`config.mk`:
```
export PLATFORM = asap7
export DESIGN_NAME = led_pwm_bank
export DESIGN_NICKNAME = d
export VERILOG_FILES = /design/src/rtl/led_ctrl_pkg.sv /design/src/rtl/pwm_timebase.sv /design/src/rtl/led_pwm_bank.sv
export SDC_FILE = /design/constraint.sdc
export NUM_CORES = 1
export LEC_CHECK = 0
export ABC_AREA = 1
export BUFFER_PORTS_ARGS = -buffer_cell BUFx2_ASAP7_75t_R
export CAP_MARGIN = 20
export CORE_MARGIN = 0.5
export CORE_UTILIZATION = 56
export CORNER = BC
export CTS_BUF_LIST = BUFx4_ASAP7_75t_R BUFx8_ASAP7_75t_R BUFx16f_ASAP7_75t_R
export DETAILED_ROUTE_END_ITERATION = 6
export PLACE_DENSITY = 0.78
export REMOVE_ABC_BUFFERS = 1
export SYNTH_ARGS = -nofsm -noshare
export SYNTH_HDL_FRONTEND = slang
export SYNTH_SLANG_ARGS = --single-unit
```
`constraint.sdc`:
```
# times in ps, capacitances in fF
create_clock -name clk -period 165 [get_ports clk]
set_input_delay 8.25 -clock clk [delete_from_list [all_inputs] [get_ports clk]]
set_output_delay 8.25 -clock clk [all_outputs]
set_load 2 [all_outputs]
```
`src/rtl/led_ctrl_pkg.sv`:
```
// Shared constants and word-field helpers for the LED control blocks.
// The parallel word is {channel index, duty}; PWM period is 2**DUTY_BITS-1 counts.
package led_ctrl_pkg;

    localparam int CH_BITS   = 3;
    localparam int DUTY_BITS = 5;
    localparam int W         = CH_BITS + DUTY_BITS;
    localparam int NUM_CH    = 2 ** CH_BITS;
    localparam int PER       = 2 ** DUTY_BITS - 1;

    function automatic logic [CH_BITS-1:0] word_ch(input logic [W-1:0] w);
        return w[W-1:DUTY_BITS];
    endfunction

    function automatic logic [DUTY_BITS-1:0] word_duty(input logic [W-1:0] w);
        return w[DUTY_BITS-1:0];
    endfunction

endpackage

```
`src/rtl/pwm_timebase.sv`:
```
// PWM timebase: prescaler dividing clk into counts, and a count that wraps
// after 2**CNT_BITS-1 counts, with a strobe on the last count of each period.
module pwm_timebase #(
    parameter int CNT_BITS = 5,
    parameter int PRESCALE = 1
) (
    input  logic                clk,
    input  logic                reset,
    output logic [CNT_BITS-1:0] cnt,
    output logic                period_end
);

    localparam int PS_W = (PRESCALE > 1) ? $clog2(PRESCALE) : 1;
    localparam logic [CNT_BITS-1:0] LAST = CNT_BITS'(2 ** CNT_BITS - 2);

    logic [PS_W-1:0] ps;
    logic            tick;

    assign tick       = (ps == PS_W'(PRESCALE - 1));
    assign period_end = tick && (cnt == LAST);

    always_ff @(posedge clk) begin
        if (!reset) begin
            ps  <= '0;
            cnt <= '0;
        end else begin
            if (tick) ps <= '0;
            else      ps <= ps + 1'b1;

            if (period_end) cnt <= '0;
            else if (tick)  cnt <= cnt + 1'b1;
        end
    end

endmodule

```
`src/rtl/led_pwm_bank.sv`:
```
// Latches {ch, duty} words from the LED shift register on the rising edge of
// the active-low frame enable and drives glitch-free PWM on NUM_CH outputs.
module led_pwm_bank #(
    parameter int CH_BITS   = led_ctrl_pkg::CH_BITS,
    parameter int DUTY_BITS = led_ctrl_pkg::DUTY_BITS,
    parameter int W         = led_ctrl_pkg::W,
    parameter int PRESCALE  = 1,
    localparam int NUM_CH   = 2 ** CH_BITS
) (
    input  logic              clk,
    input  logic              reset,
    input  logic              en,
    input  logic [W-1:0]      word,
    output logic [NUM_CH-1:0] led,
    output logic              frame_done
);

    generate
        if (W != CH_BITS + DUTY_BITS) begin : g_bad_width
            $error("led_pwm_bank: W must equal CH_BITS + DUTY_BITS");
        end
    endgenerate

    logic [CH_BITS-1:0]                 ch;
    logic [DUTY_BITS-1:0]               duty;
    logic [DUTY_BITS-1:0]               cnt;
    logic                               period_end;
    logic                               en_d;
    logic                               armed;
    logic                               commit;
    logic [NUM_CH-1:0][DUTY_BITS-1:0]   shadow;
    logic [NUM_CH-1:0][DUTY_BITS-1:0]   active;

    assign ch   = word[W-1:DUTY_BITS];
    assign duty = word[DUTY_BITS-1:0];

    // armed blocks a commit when reset releases in the middle of a frame
    assign commit = !en_d && en && armed;

    pwm_timebase #(
        .CNT_BITS (DUTY_BITS),
        .PRESCALE (PRESCALE)
    ) u_timebase (
        .clk        (clk),
        .reset      (reset),
        .cnt        (cnt),
        .period_end (period_end)
    );

    always_ff @(posedge clk) begin
        if (!reset) begin
            en_d       <= 1'b1;
            armed      <= 1'b0;
            frame_done <= 1'b0;
            shadow     <= '0;
            active     <= '0;
            led        <= '0;
        end else begin
            en_d       <= en;
            frame_done <= commit;
            if (en)         armed       <= 1'b1;
            if (commit)     shadow[ch]  <= duty;
            // a same-cycle commit is not visible here: active takes the old shadow
            if (period_end) active      <= shadow;
            for (int i = 0; i < NUM_CH; i++)
                led[i] <= (cnt < active[i]);
        end
    end

endmodule

```
`asap7_excerpts/config.mk`:
```
# Some lines of asap7/config.mk
# A value set with ?= is a default, which the design's own settings replace.
export DONT_USE_CELLS          = *x1p*_ASAP7* *xp*_ASAP7*
export DONT_USE_CELLS          += SDF* ICG*
export IO_PLACER_H             ?= M4
export IO_PLACER_V             ?= M5
export MIN_ROUTING_LAYER       ?= M2
export MIN_CLK_ROUTING_LAYER   ?= M4
export MAX_ROUTING_LAYER       ?= M7
```
`asap7_excerpts/tech.lef`:
```
# Some lines of asap7/lef/asap7_tech_1x_201209.lef
LAYER M1
  TYPE ROUTING ;
  DIRECTION VERTICAL ;
  PITCH 0.036 ;
  WIDTH 0.018 ;
END M1
LAYER M2
  TYPE ROUTING ;
  DIRECTION HORIZONTAL ;
  WIDTH 0.018 ;
  PITCH 0.045 0.036 ;
END M2
LAYER M3
  TYPE ROUTING ;
  DIRECTION VERTICAL ;
  PITCH 0.036 ;
  WIDTH 0.018 ;
END M3
LAYER M4
  TYPE ROUTING ;
  DIRECTION HORIZONTAL ;
  PITCH 0.048 ;
  WIDTH 0.024 ;
END M4
LAYER M5
  TYPE ROUTING ;
  DIRECTION VERTICAL ;
  PITCH 0.048 ;
  WIDTH 0.024 ;
END M5
LAYER M6
  TYPE ROUTING ;
  DIRECTION HORIZONTAL ;
  PITCH 0.064 ;
  WIDTH 0.032 ;
END M6
LAYER M7
  TYPE ROUTING ;
  DIRECTION VERTICAL ;
  PITCH 0.064 ;
  WIDTH 0.032 ;
  TYPE ROUTING ;
  DIRECTION VERTICAL ;
END M7
# Some lines of asap7/lef/asap7sc7p5t_28_R_1x_220121a.lef
SITE asap7sc7p5t
  CLASS CORE ;
  SIZE 0.054 BY 0.270 ;
END asap7sc7p5t
```
`asap7_excerpts/setRC.tcl`:
```
# Some lines of asap7/setRC.tcl
# kohm/um and fF/um, for estimates until the routed wires are extracted.
set_layer_rc -layer M2 -resistance 4.62311E-02 -capacitance 1.84542E-01
set_layer_rc -layer M3 -resistance 3.63251E-02 -capacitance 1.53955E-01
set_layer_rc -layer M4 -resistance 2.03083E-02 -capacitance 1.89434E-01
set_layer_rc -layer M5 -resistance 1.93005E-02 -capacitance 1.71593E-01
set_layer_rc -layer M6 -resistance 1.18619E-02 -capacitance 1.76146E-01
set_layer_rc -layer M7 -resistance 1.25311E-02 -capacitance 1.47030E-01
set_wire_rc -signal -resistance 3.23151E-02 -capacitance 1.73323E-01
set_wire_rc -clock -resistance 5.13971E-02 -capacitance 1.44549E-01
```
`asap7_excerpts/cells.lib`:
```
/* Parts of the Liberty data used for synthesis and timing (excerpt, values as in the source). It
   holds, for a selection of cell families, the type with the most total area after synthesis of the
   first run. Some cells of the worst setup path after layout of the first run are included. Some of
   that path's arcs have their delay table, with only the index points near the path's slews and
   loads. Units and nominal conditions, the same in each file, are given once. Other cells,
   attributes and tables are omitted. */
/* asap7/lib/NLDM/asap7sc7p5t_INVBUF_RVT_FF_nldm_220122.lib.gz */
library (asap7sc7p5t_INVBUF_RVT_FF_nldm_211120) {
  delay_model : table_lookup;
  capacitive_load_unit (1,ff);
  leakage_power_unit : "1pW";
  time_unit : "1ps";
  voltage_unit : "1V";
  nom_temperature : 0;
  nom_voltage : 0.77;
  operating_conditions (PVT_0P77V_0C) {
    process : 1;
    temperature : 0;
    voltage : 0.77;
  }
  lu_table_template (delay_template_7x7_x1) {
    variable_1 : input_net_transition;
    variable_2 : total_output_net_capacitance;
  }
  cell (BUFx6f_ASAP7_75t_R) {
    area : 0.1458;
    pin (Y) {
      direction : output;
      function : "A";
      max_capacitance : 184.32;
      timing () {
        related_pin : "A";
        timing_sense : positive_unate;
        timing_type : combinational;
        cell_fall (delay_template_7x7_x1) {
          index_1 ("20, 40");
          index_2 ("2.88, 5.76");
          values ( \
            "16.4406, 18.0847", \
            "20.8547, 22.59" \
          );
        }
      }
    }
    pin (A) {
      direction : input;
      capacitance : 1.33316;
    }
  }
  cell (INVx2_ASAP7_75t_R) {
    area : 0.05832;
    pin (Y) {
      direction : output;
      function : "!A";
      max_capacitance : 92.16;
      timing () {
        related_pin : "A";
        timing_sense : negative_unate;
        timing_type : combinational;
        cell_rise (delay_template_7x7_x1) {
          index_1 ("10, 20, 40");
          index_2 ("1.44, 2.88");
          values ( \
            "6.27745, 8.52927", \
            "8.25895, 11.2629", \
            "10.978, 14.9511" \
          );
        }
      }
    }
    pin (A) {
      direction : input;
      capacitance : 1.32045;
    }
  }
}
/* asap7/lib/NLDM/asap7sc7p5t_OA_RVT_FF_nldm_211120.lib.gz */
library (asap7sc7p5t_OA_RVT_FF_nldm_211120) {
  lu_table_template (delay_template_7x7_x1) {
    variable_1 : input_net_transition;
    variable_2 : total_output_net_capacitance;
  }
  cell (OAI21x1_ASAP7_75t_R) {
    area : 0.11664;
    leakage_power () {
      value : 91.5746;
    }
    pin (Y) {
      direction : output;
      function : "(!A1 * !A2) + (!B)";
      max_capacitance : 46.08;
      timing () {
        related_pin : "A2";
        timing_sense : negative_unate;
        timing_type : combinational;
        cell_rise (delay_template_7x7_x1) {
          index_1 ("5, 10, 20");
          index_2 ("0.72, 1.44, 2.88");
          values ( \
            "7.62249, 9.5004, 13.1941", \
            "8.79694, 10.7015, 14.4116", \
            "10.6223, 12.7978, 16.8088" \
          );
        }
      }
    }
    pin (A1) {
      direction : input;
      capacitance : 1.23921;
    }
    pin (A2) {
      direction : input;
      capacitance : 1.07892;
    }
    pin (B) {
      direction : input;
      capacitance : 1.37889;
    }
  }
}
/* asap7/lib/NLDM/asap7sc7p5t_SIMPLE_RVT_FF_nldm_211120.lib.gz */
library (asap7sc7p5t_SIMPLE_RVT_FF_nldm_250407) {
  lu_table_template (delay_template_7x7) {
    variable_1 : input_net_transition;
    variable_2 : total_output_net_capacitance;
  }
  cell (AND2x2_ASAP7_75t_R) {
    area : 0.08748;
    cell_leakage_power : 91.3895;
    leakage_power () {
      value : 91.3895;
    }
    pin (Y) {
      direction : output;
      function : "(A * B)";
      max_capacitance : 92.16;
    }
    pin (A) {
      direction : input;
      capacitance : 0.565527;
    }
    pin (B) {
      direction : input;
      capacitance : 0.577011;
    }
  }
  cell (AND3x2_ASAP7_75t_R) {
    area : 0.10206;
    pin (Y) {
      direction : output;
      function : "(A * B * C)";
      max_capacitance : 92.16;
      timing () {
        related_pin : "A";
        timing_sense : positive_unate;
        timing_type : combinational;
        cell_rise (delay_template_7x7) {
          index_1 ("10, 20");
          index_2 ("1.44, 2.88");
          values ( \
            "21.0839, 24.0122", \
            "23.8646, 26.776" \
          );
        }
      }
    }
    pin (A) {
      direction : input;
      capacitance : 0.654126;
    }
    pin (B) {
      direction : input;
      capacitance : 0.612335;
    }
    pin (C) {
      direction : input;
      capacitance : 0.645518;
    }
  }
  cell (NAND2x2_ASAP7_75t_R) {
    area : 0.1458;
    pin (Y) {
      direction : output;
      function : "(!A) + (!B)";
      max_capacitance : 92.16;
      timing () {
        related_pin : "B";
        timing_sense : negative_unate;
        timing_type : combinational;
        cell_fall (delay_template_7x7) {
          index_1 ("10, 20");
          index_2 ("2.88, 5.76");
          values ( \
            "8.18775, 11.2237", \
            "10.1078, 13.9841" \
          );
        }
      }
    }
    pin (A) {
      direction : input;
      capacitance : 2.09909;
    }
    pin (B) {
      direction : input;
      capacitance : 2.22176;
    }
  }
  cell (NOR2x1_ASAP7_75t_R) {
    area : 0.08748;
    cell_leakage_power : 45.8729;
    leakage_power () {
      value : 45.8729;
    }
    pin (Y) {
      direction : output;
      function : "(!A * !B)";
      max_capacitance : 46.08;
    }
    pin (A) {
      direction : input;
      capacitance : 1.08944;
    }
    pin (B) {
      direction : input;
      capacitance : 1.10419;
    }
  }
  cell (NOR2x2_ASAP7_75t_R) {
    area : 0.1458;
    pin (Y) {
      direction : output;
      function : "(!A * !B)";
      max_capacitance : 92.16;
      timing () {
        related_pin : "B";
        timing_sense : negative_unate;
        timing_type : combinational;
        cell_fall (delay_template_7x7) {
          index_1 ("10, 20, 40, 80");
          index_2 ("1.44, 2.88");
          values ( \
            "7.20706, 9.18673", \
            "8.93499, 11.553", \
            "11.2469, 14.6501", \
            "14.3224, 18.793" \
          );
        }
      }
    }
    pin (A) {
      direction : input;
      capacitance : 2.10831;
    }
    pin (B) {
      direction : input;
      capacitance : 2.22658;
    }
  }
}
/* asap7/lib/NLDM/asap7sc7p5t_SEQ_RVT_FF_nldm_220123.lib */
library (asap7sc7p5t_SEQ_RVT_FF_nldm_220123) {
  lu_table_template (delay_template_7x7) {
    variable_1 : input_net_transition;
    variable_2 : total_output_net_capacitance;
  }
  cell (DFFHQNx1_ASAP7_75t_R) {
    area : 0.2916;
    leakage_power () {
      value : 150.698;
    }
    pin (QN) {
      direction : output;
      function : "IQN";
      max_capacitance : 46.08;
      timing () {
        related_pin : "CLK";
        timing_sense : non_unate;
        timing_type : rising_edge;
        cell_fall (delay_template_7x7) {
          index_1 ("20, 40");
          index_2 ("2.88, 5.76, 11.52");
          values ( \
            "45.8049, 54.6668, 69.46", \
            "49.7248, 58.5865, 73.3693" \
          );
        }
      }
    }
    pin (CLK) {
      direction : input;
      capacitance : 0.52201;
    }
    pin (D) {
      direction : input;
      capacitance : 0.62135;
    }
    ff (IQN,IQNN) {
      clocked_on : "CLK";
      next_state : "!D";
    }
  }
}
```
Cells and area after synthesis of the first run, for the excerpt's cell types
instances and area
  cell                           count  area of all instances (um^2)
  DFFHQNx1                       97     28.285
  OAI21x1                        81     9.448
  AND2x2                         82     7.173
  NOR2x1                         65     5.686
  NOR2x2                         30     4.374
  BUFx6f                         5      0.729
  INVx2                          4      0.233
  NAND2x2                        1      0.146
  types not in the excerpt (16)  162    15.003
  total                          527    71.078

Slew, load and delay along the final worst setup path of the first run
Extracted parasitics: loads include the wires, and delays are computed at the effective capacitance, not at the whole load.

launch
  path type = register -> register
  launch clock arrival = 48.6 ps

arcs
  cell      pins       edge in and out  input wire delay (ps)  input slew (ps)  fanout  output load (fF)  cell delay (ps)  arrival at the output (ps)
  DFFHQNx1  CLK to QN  rise to fall     0.0                    20.6             2       2.88              45.8             94.4
  INVx2     A to Y     fall to rise     0.2                    25.1             2       1.59              9.2              103.8
  AND3x2    A to Y     rise to rise     0.2                    11.0             1       2.54              23.4             127.4
  NAND2x2   B to Y     rise to fall     0.4                    13.9             3       4.24              10.4             138.2
  BUFx10    A to Y     fall to fall     0.3                    14.5             26      23.10             22.0             160.5
  BUFx6f    A to Y     fall to fall     5.6                    26.0             5       5.65              19.2             185.2
  OAI21x1   A2 to Y    fall to rise     0.5                    9.1              1       2.43              12.9             198.6
  NOR2x2    B to Y     rise to fall     0.3                    20.4             1       0.68              7.6              206.5

at the end point
  data arrival time = 206.5 ps
  data required time = 212.6 ps
  path slack = 6.0 ps

==> results of run 1 <==
## final timing paths
kind / to / depth (start not counted) / startpoint / slack (ps)
max reg2reg: active[27] / 7 / u_timebase.cnt[4] / 6
min: shadow[3] / 5 / reset / 8
max: active[27] / 7 / u_timebase.cnt[4] / 6
min reg2reg: active[29] / 3 / shadow[29] / 46
## per-stage QoR
stage                     power [W]  cells  hold slack, ps  util, %  worst slack (ps)
after floorplan             0.00101    499            7.32        -              -135
after global placement      0.00107    619            25.2     60.3              4.98
after detailed placement    0.00107    619            26.2     60.3              3.93
after CTS                   0.00162    655            6.74     63.1              5.82
after global routing        0.00166    657            7.29     63.3             -1.53
final                       0.00161    657            8.18     63.3              6.05
## flip-flops by register name, indices dropped and copies added (netlist names)
| register | cells |
|---|---|
| u_timebase.ps | 1 |
| en_d | 1 |
| shadow | 40 |
| active | 40 |
| frame_done | 1 |
| armed | 1 |
| led | 8 |
| u_timebase.cnt | 5 |
## per-layer routing
metal / vias up / global-route usage [%] / part of all wire (%)
M1: 1762 / - / -
M5: 0 / 3.77 / 2.7
M2: 2251 / 25.8 / 46
M3: 138 / 16.8 / 46
M7: - / 0 / 0
M6: 0 / 0 / 0
M4: 30 / 1.60 / 5.4
## cells by family (layout without fill, tap and decap cells)
kind of cell	Yosys count	after routing
compound gates	132	132
xor+xnor	3	3
buf+inv	87	135
flops	97	97
other cells	1	1
simple gates	207	207
## cells in the mapped netlist, drive strengths merged
| library cell | count | share of area, % |
|---|---|---|
| AND2 | 82 | 10 |
| AND3 | 2 | 0.25 |
| AND4 | 1 | 0.14 |
| AO21 | 1 | 0.12 |
| AOI21 | 17 | 2.8 |
| AOI22 | 16 | 3.3 |
| BUF | 28 | 3.5 |
| DFFHQN | 97 | 40 |
| INV | 59 | 3.7 |
| NAND2 | 13 | 1.7 |
| NAND3 | 10 | 2.3 |
| NOR2 | 95 | 14 |
| NOR3 | 3 | 0.68 |
| OA21 | 1 | 0.14 |
| OAI21 | 81 | 13 |
| OAI22 | 16 | 3.3 |
| OR2 | 1 | 0.12 |
| TIELO | 1 | 0.062 |
| XOR2 | 3 | 0.68 |
## worst min-delay path, delay by kind of cell
family	cells	cell delay, ps
buf+inv	3	46
compound gates	1	7
simple gates	1	6
## what timing repair did
action                                  in CTS  in global routing
hold endpoints to repair                    48                  0
gates resized for setup                      0                  2
hold buffers                                20                  0
endpoints found under the setup margin       0                 22
setup buffers                                0                  2
## area by class of cell
| class | instances | area [µm²] | share of cell area [%] |
|---|---|---|---|
| multi-input combinational | 342 | 37.7 | 48.1 |
| sequential | 97 | 28.3 | 36.1 |
| timing repair buffer | 60 | 5.34 | 6.81 |
| inverter | 59 | 2.64 | 3.37 |
| tap | 82 | 2.39 | 3.05 |
| clock buffer | 15 | 1.90 | 2.42 |
| clock inverter | 1 | 0.0583 | 0.0745 |
| tie | 1 | 0.0437 | 0.0559 |
## report_power, final
group          internal (W)  switching (W)  total, W
clock              0.000284       0.000287  0.000570
combinational     0.0000544      0.0000994  0.000154
sequential         0.000887     0.00000388  0.000891
==> summary.txt, run 1 <==
# rows = 41
clock tree from TritonCTS = done
H-tree levels = 3
P&R area growth vs syn = 10.2%
CP top delay family = buffers and inverters
CP bufs+invs = 3
Clk Latency, worst-skew pair = 49 ps
warnings from Yosys = 1
Worst setup SP type = flop
Setup crit end kind = flop
RSZ-0062 raised after global routing = yes
Power Density = 20,600 nW/µm²
simple-gate share of the synthesized area = 29.4%
clk slew on worst S/H paths = 21 ps
number of global-route vias before repair = 3,871
drt initial violations = 76
M4 WL = 58 µm
final net count = 581
CTS Buf Count = 9
kind of critical path = flop to flop
Die Y-Extent = 12.3 µm
commonest cells after routing, fill and taps aside = DFFHQNx1 (97), AND2x2 (82), OAI21x1 (81)
MaxCap Viol Count = 0
Period minus WS final = 159 ps
setup violators final = 0
die area = 150 µm²
Cell Area, Placed = 74.6 µm²
M3 wire length = 494 µm
detailed-placement wirelength estimate = 775 µm
routed wire length = 1.08 mm
post-synthesis adder-cell area fraction = 0%
Core Area = 124 µm²
PortBufs = 19
drt pass-1 iters = 4
Mean Syn Cell Area = 0.135 µm²
Synth Instances = 527
maximum VDD drop = 9770 µV
Fin. Hold Viols = 0
Routed Antenna Nets = 0
Starting Density = 57.4%
fin crit share = 96.3%
largest family of logic cells by synthesized area = simple AND/OR/NAND/NOR gates
Die X = 12.3 µm
CTS root buf = BUFx4
synthesis-stage register bit count = 97
Worst EP arrival = 207 ps
gpl congestion = 0.531
Worst Skew = 3.33 ps
Worst path max stage delay = 46 ps
commonest non-fill, non-tap cell in the layout = DFFHQNx1
status = completed
via count = 4,181
Slew @ Worst Pin = 92.7 ps
WL per Instance = 1.65 µm
antenna cells = 0
layout cell share with drive strength beyond 1 = 34.6%
synthesized area = 71.1 µm²
total track usage = 9.67%
Sink Count = 97
Max clock buf depth = 2
crit path cell chain = INVx2, AND3x2, NAND2x2, BUFx10, BUFx6f, OAI21x1, NOR2x2
Max Slew Vio Count = 0
complex-gate fraction of the synthesized area = 22.9%
Slowest cell on crit path = DFFHQNx1
Static Leakage = 49.9 nW
IO Pins = 20
register area share after synthesis = 39.8%
Max FO, Critical Path = 26
worst path required time = 213 ps
Post-Layout Inst Area = 78.3 µm²
Fmax achieved = 6290 MHz
Vias per Instance = 6.36
M2 WL = 499 µm
Hold Crit Class = input port to flop
setup TNS = 0 ps
xor and xnor area share after synthesis = 0.677%
total global routing overflow = 0
Rel. slew slack = 71.0%
post-synthesis cell type count = 24
largest net degree at the start of global routing = 27
first-pass GRT wire length = 1.85 mm
DRC Markers = 0
Layout fillers = 633
Note: power is estimated with default switching activity, not from simulation.
==> inputs of run 2 (changes only) <==
--- a/config.mk
+++ b/config.mk
@@ -9,11 +9,11 @@
 export BUFFER_PORTS_ARGS = -buffer_cell BUFx2_ASAP7_75t_R
 export CAP_MARGIN = 20
 export CORE_MARGIN = 0.5
-export CORE_UTILIZATION = 56
+export CORE_UTILIZATION = 60
 export CORNER = BC
 export CTS_BUF_LIST = BUFx4_ASAP7_75t_R BUFx8_ASAP7_75t_R BUFx16f_ASAP7_75t_R
 export DETAILED_ROUTE_END_ITERATION = 6
-export PLACE_DENSITY = 0.78
+export PLACE_DENSITY = 0.8
 export REMOVE_ABC_BUFFERS = 1
 export SYNTH_ARGS = -nofsm -noshare
 export SYNTH_HDL_FRONTEND = slang
==> constraint.sdc (replaced) <==
# times in ps, capacitances in fF
create_clock -name clk -period 200 [get_ports clk]
set_input_delay 10 -clock clk [delete_from_list [all_inputs] [get_ports clk]]
set_output_delay 10 -clock clk [all_outputs]
set_load 2 [all_outputs]
==> run 2 against run 1 <==
  * Sequential cell count is the same
  * First-iteration DRC count rose by 42%
  * Sequential share of layout area grew 0.86 points
  * Maximum frequency is 7.6% lower
  * Final cell count decreased by 3.3%
==> summary.txt, run 2 (synthesis gave the netlist of run 1 again) <==
detailed-placement wirelength estimate = 755 µm
IO Pins = 20
antenna cells = 0
Vias per Instance = 6.47
setup violators final = 0
clk slew on worst S/H paths = 21 ps
hold slack = 0.310 ps
top flop regs = active: 40 flops, shadow: 40 flops, led: 8 flops
Worst setup SP type = flop
commonest cells after routing, fill and taps aside = DFFHQNx1 (97), AND2x2 (82), OAI21x1 (81)
Rel. slew slack = 71.4%
CTS root buf = BUFx4
Routed Antenna Nets = 0
PostCTS Resize Cnt = 0
worst path required time = 240 ps
via count = 4,110
die area = 141 µm²
fin util = 65.6%
CTS Buf Count = 9
Die Y-Extent = 11.9 µm
kind of critical path = flop to flop
first-pass GRT wire length = 1.83 mm
largest net degree at the start of global routing = 48
P&R area growth vs syn = 7.61%
final net count = 561
Hold Crit Class = input port to flop
fin crit share = 86.0%
Core Area = 117 µm²
Layout fillers = 581
commonest non-fill, non-tap cell in the layout = DFFHQNx1
Slew @ Worst Pin = 91.4 ps
Setup crit end kind = flop
Slowest cell on crit path = DFFHQNx1
Die X = 11.9 µm
gpl congestion = 0.546
Period minus WS final = 172 ps
Clk Latency, worst-skew pair = 49 ps
drt initial violations = 108
drt pass-1 iters = 3
Power Density = 17,400 nW/µm²
layout cell share with drive strength beyond 1 = 32.1%
CTS Hold Bufs = 11
maximum VDD drop = 8690 µV
MaxCap Viol Count = 0
Worst Skew = 3.00 ps
pre-CTS setup slack = 27.3 ps
total track usage = 10.3%
Max clock buf depth = 2
clock tree from TritonCTS = done
Max Slew Vio Count = 0
routed wire length = 1.07 mm
final worst setup slack = 28.0 ps
total global routing overflow = 0
Worst EP arrival = 212 ps
PortBufs = 19
WL per Instance = 1.68 µm
crit path cell chain = INVx1, AND3x1, NAND2x2, BUFx6f, AND2x2, NOR2x2
Starting Density = 60.9%
Fin. Hold Viols = 0
# rows = 40
DRC Markers = 0
Max FO, Critical Path = 43
RSZ-0062 raised after global routing = no
Static Leakage = 47.2 nW
Sink Count = 97
number of global-route vias before repair = 3,920
number of setup buffers added after CTS = 0
Worst path max stage delay = 44 ps
status = completed
H-tree levels = 3
Fmax achieved = 5810 MHz
run 2: layout make-up:
cell class                 instances  area [µm²]  area share [%]
clock buffer                      15        1.90            2.48
clock inverter                     1      0.0583          0.0762
inverter                          59        2.64            3.45
multi-input combinational        342        37.6            49.2
sequential                        97        28.3            37.0
tap                               80        2.33            3.05
tie                                1      0.0437          0.0572
timing repair buffer              40        3.59            4.69
run 2: final timing paths:
check	start	endpoint	slack [ps]	depth (start not counted)
max	u_timebase.cnt[1]	active[26]	28	6
min	reset	shadow[4]	0.3	4
max reg2reg	u_timebase.cnt[1]	active[26]	28	6
min reg2reg	shadow[2]	active[2]	47	3
run 2: power breakdown:
part / internal [W] / total (W) / switching [W] / leakage [nW]
clock network: 0.000234 / 0.000472 / 0.000238 / 1.58
registers: 0.000732 / 0.000736 / 0.00000464 / 16.0
logic: 0.0000419 / 0.000121 / 0.0000792 / 29.7
run 2: critical path, delay by kind of cell (launching register included):
family / cells / cell delay, ps
simple gates: 4 / 70
buf+inv: 2 / 36
flops: 1 / 44
run 2: metal layers:
layer  vias up  global-route usage (%)  wire length [µm]
M1        1722                       -                 -
M2        2236                    27.1               483
M3         122                    19.1               498
M4          30                    1.71                63
M5           0                    3.14                21
M6           0                       0                 0
M7           -                       0                 0
run 2: per-stage QoR:
stage / total power (W) / instance area, µm² / std cells / TNS [ps]
after floorplan: 0.000837 / 68.6 / 499 / -3716
after global placement: 0.000881 / 73.7 / 607 / 0
after detailed placement: 0.000881 / 73.7 / 607 / 0
after CTS: 0.00133 / 76.4 / 634 / 0
after global routing: 0.00136 / 76.5 / 635 / 0
final: 0.00133 / 76.5 / 635 / 0
==> inputs of run 3 (changes only) <==
--- a/config.mk
+++ b/config.mk
@@ -6,14 +6,14 @@
 export NUM_CORES = 1
 export LEC_CHECK = 0
 export ABC_AREA = 1
-export BUFFER_PORTS_ARGS = -buffer_cell BUFx2_ASAP7_75t_R
 export CAP_MARGIN = 20
 export CORE_MARGIN = 0.5
 export CORE_UTILIZATION = 60
 export CORNER = BC
 export CTS_BUF_LIST = BUFx4_ASAP7_75t_R BUFx8_ASAP7_75t_R BUFx16f_ASAP7_75t_R
 export DETAILED_ROUTE_END_ITERATION = 6
-export PLACE_DENSITY = 0.8
+export DONT_BUFFER_PORTS = 1
+export PLACE_DENSITY = 0.78
 export REMOVE_ABC_BUFFERS = 1
 export SYNTH_ARGS = -nofsm -noshare
 export SYNTH_HDL_FRONTEND = slang
==> run 3 against run 2 <==
  * First-iteration DRC count down 1.9%
  * Final cell count up 0.31%
  * Setup slack worse by 15 ps
  * Non-clock buffer count up 2
  * Sequential power about the same
  * Core utilization down 0.29 points
  * Hold slack better by 0.83 ps
  * Clock power down 8.5%
  * Global-route usage down 0.065 points
  * Final area down 0.44%
  * Clock-buffer cell count down 1
  * Die area unchanged
  * Critical endpoint is now shadow[8]
  * Largest cell class unchanged
==> summary.txt, run 3 (synthesis gave the netlist of run 1 again) <==
status = completed
largest net degree at the start of global routing = 80
commonest cells after routing, fill and taps aside = DFFHQNx1 (97), AND2x2 (82), OAI21x1 (81)
Max clock buf depth = 2
IO Pins = 20
Layout fillers = 623
Max Slew Vio Count = 0
MaxCap Viol Count = 0
drt pass-1 iters = 3
setup violators final = 0
Power Density = 17,000 nW/µm²
maximum VDD drop = 9060 µV
drt initial violations = 106
CTS Buf Count = 9
Slowest cell on crit path = DFFHQNx1
Static Leakage = 47.0 nW
CTS Hold Bufs = 31
CP bufs+invs = 2
clock tree from TritonCTS = done
total track usage = 10.3%
Rel. slew slack = 55.5%
number of setup buffers added after CTS = 0
detailed-placement wirelength estimate = 692 µm
Worst EP arrival = 228 ps
DR top layer = M5
total global routing overflow = 0
Core Area = 117 µm²
crit path cell chain = NAND2x1, NOR3x1, NAND2x1, OAI21x1, BUFx2, NOR2x1, BUFx2
routed wire length = 1.07 mm
P&R area growth vs syn = 7.14%
Worst setup SP type = flop
M2 WL = 421 µm
via count = 4,090
CTS root buf = BUFx4
die area = 141 µm²
final net count = 563
layout cell share with drive strength beyond 1 = 32.3%
# rows = 40
Die Y-Extent = 11.9 µm
CP top delay family = simple AND/OR/NAND/NOR gates
r2r setup slk = 13 ps
Clk Latency, worst-skew pair = 50 ps
worst path required time = 241 ps
PortBufs = 0
pre-CTS setup slack = 30.0 ps
Worst Skew = 3.65 ps
Sink Count = 97
fin util = 65.3%
Slew @ Worst Pin = 142 ps
RSZ-0062 raised after global routing = no
fin crit share = 93.4%
number of global-route vias before repair = 3,953
Routed Antenna Nets = 0
final worst setup slack = 13.2 ps
Hold Crit Class = input port to flop
gpl congestion = 0.524
WL per Instance = 1.67 µm
commonest non-fill, non-tap cell in the layout = DFFHQNx1
kind of critical path = flop to flop
Vias per Instance = 6.42
Fin. Hold Viols = 0
Setup crit end kind = flop
Max FO, Critical Path = 10
Die X = 11.9 µm
H-tree levels = 3
PnR Total Power = 0.00129 W
Worst path max stage delay = 42 ps
antenna cells = 0
Starting Density = 60.9%
first-pass GRT wire length = 1.79 mm
clk slew on worst S/H paths = 22 ps
M4 WL = 49 µm
Fmax achieved = 5350 MHz
top flop regs = active: 40 flops, shadow: 40 flops, led: 8 flops
Period minus WS final = 187 ps
M3 wire length = 563 µm
DRC Markers = 0
## run 3: cell types whose count changed in the layout (fill, tap and decap cells not counted), sizes merged
cell / delta
BUF: +1
INV: +1
## run 3: cell type report
class                   instances  area, µm²  share of cell area [%]
multi-input cells             342       37.6                    49.4
clock inverters                 2      0.146                   0.191
well taps                      80       2.33                    3.06
flip-flops and latches         97       28.3                    37.1
repair buffers                 42       3.48                    4.58
inverters                      59       2.64                    3.47
tie cells                       1     0.0437                  0.0574
clock buffers                  14       1.57                    2.07
## run 3: stage by stage
step	hold slack (ps)	cells	cell area (µm²)	TNS, ps
after floorplan	9.07	499	68.6	-3716
after CTS	0.0698	636	76.1	0
after global placement	12.2	589	72.0	0
after global routing	0.413	637	76.2	0
final	1.14	637	76.2	0
after detailed placement	11.8	589	72.0	0
## run 3: path summary, 6_finish.rpt
path | from | to | depth (start not counted)
setup / recovery | en_d | shadow[8] | 7
hold / removal | word[6] | shadow[29] | 4
setup reg to reg | en_d | shadow[8] | 7
hold reg to reg | shadow[14] | active[14] | 3
## run 3: worst min-delay path, stage by stage
cell     delay (ps)
NOR2x1            8
NAND2x1          22
OAI21x1          13
NOR2x1            8
## run 3: per-layer routing
layer | up-vias | global-route usage (%)
M6 | 0 | 0
M7 | - | 0
M3 | 92 | 21.9
M5 | 0 | 3.70
M1 | 1726 | -
M2 | 2245 | 22.3
M4 | 27 | 2.17
## run 3: power by group
group / leakage (nW) / switching, W / internal [W] / total [W]
combinational: 29.8 / 0.0000789 / 0.0000463 / 0.000125
sequential: 16.0 / 0.00000448 / 0.000732 / 0.000736
clock: 1.32 / 0.000239 / 0.000193 / 0.000432
total: 47.0 / 0.000323 / 0.000971 / 0.00129
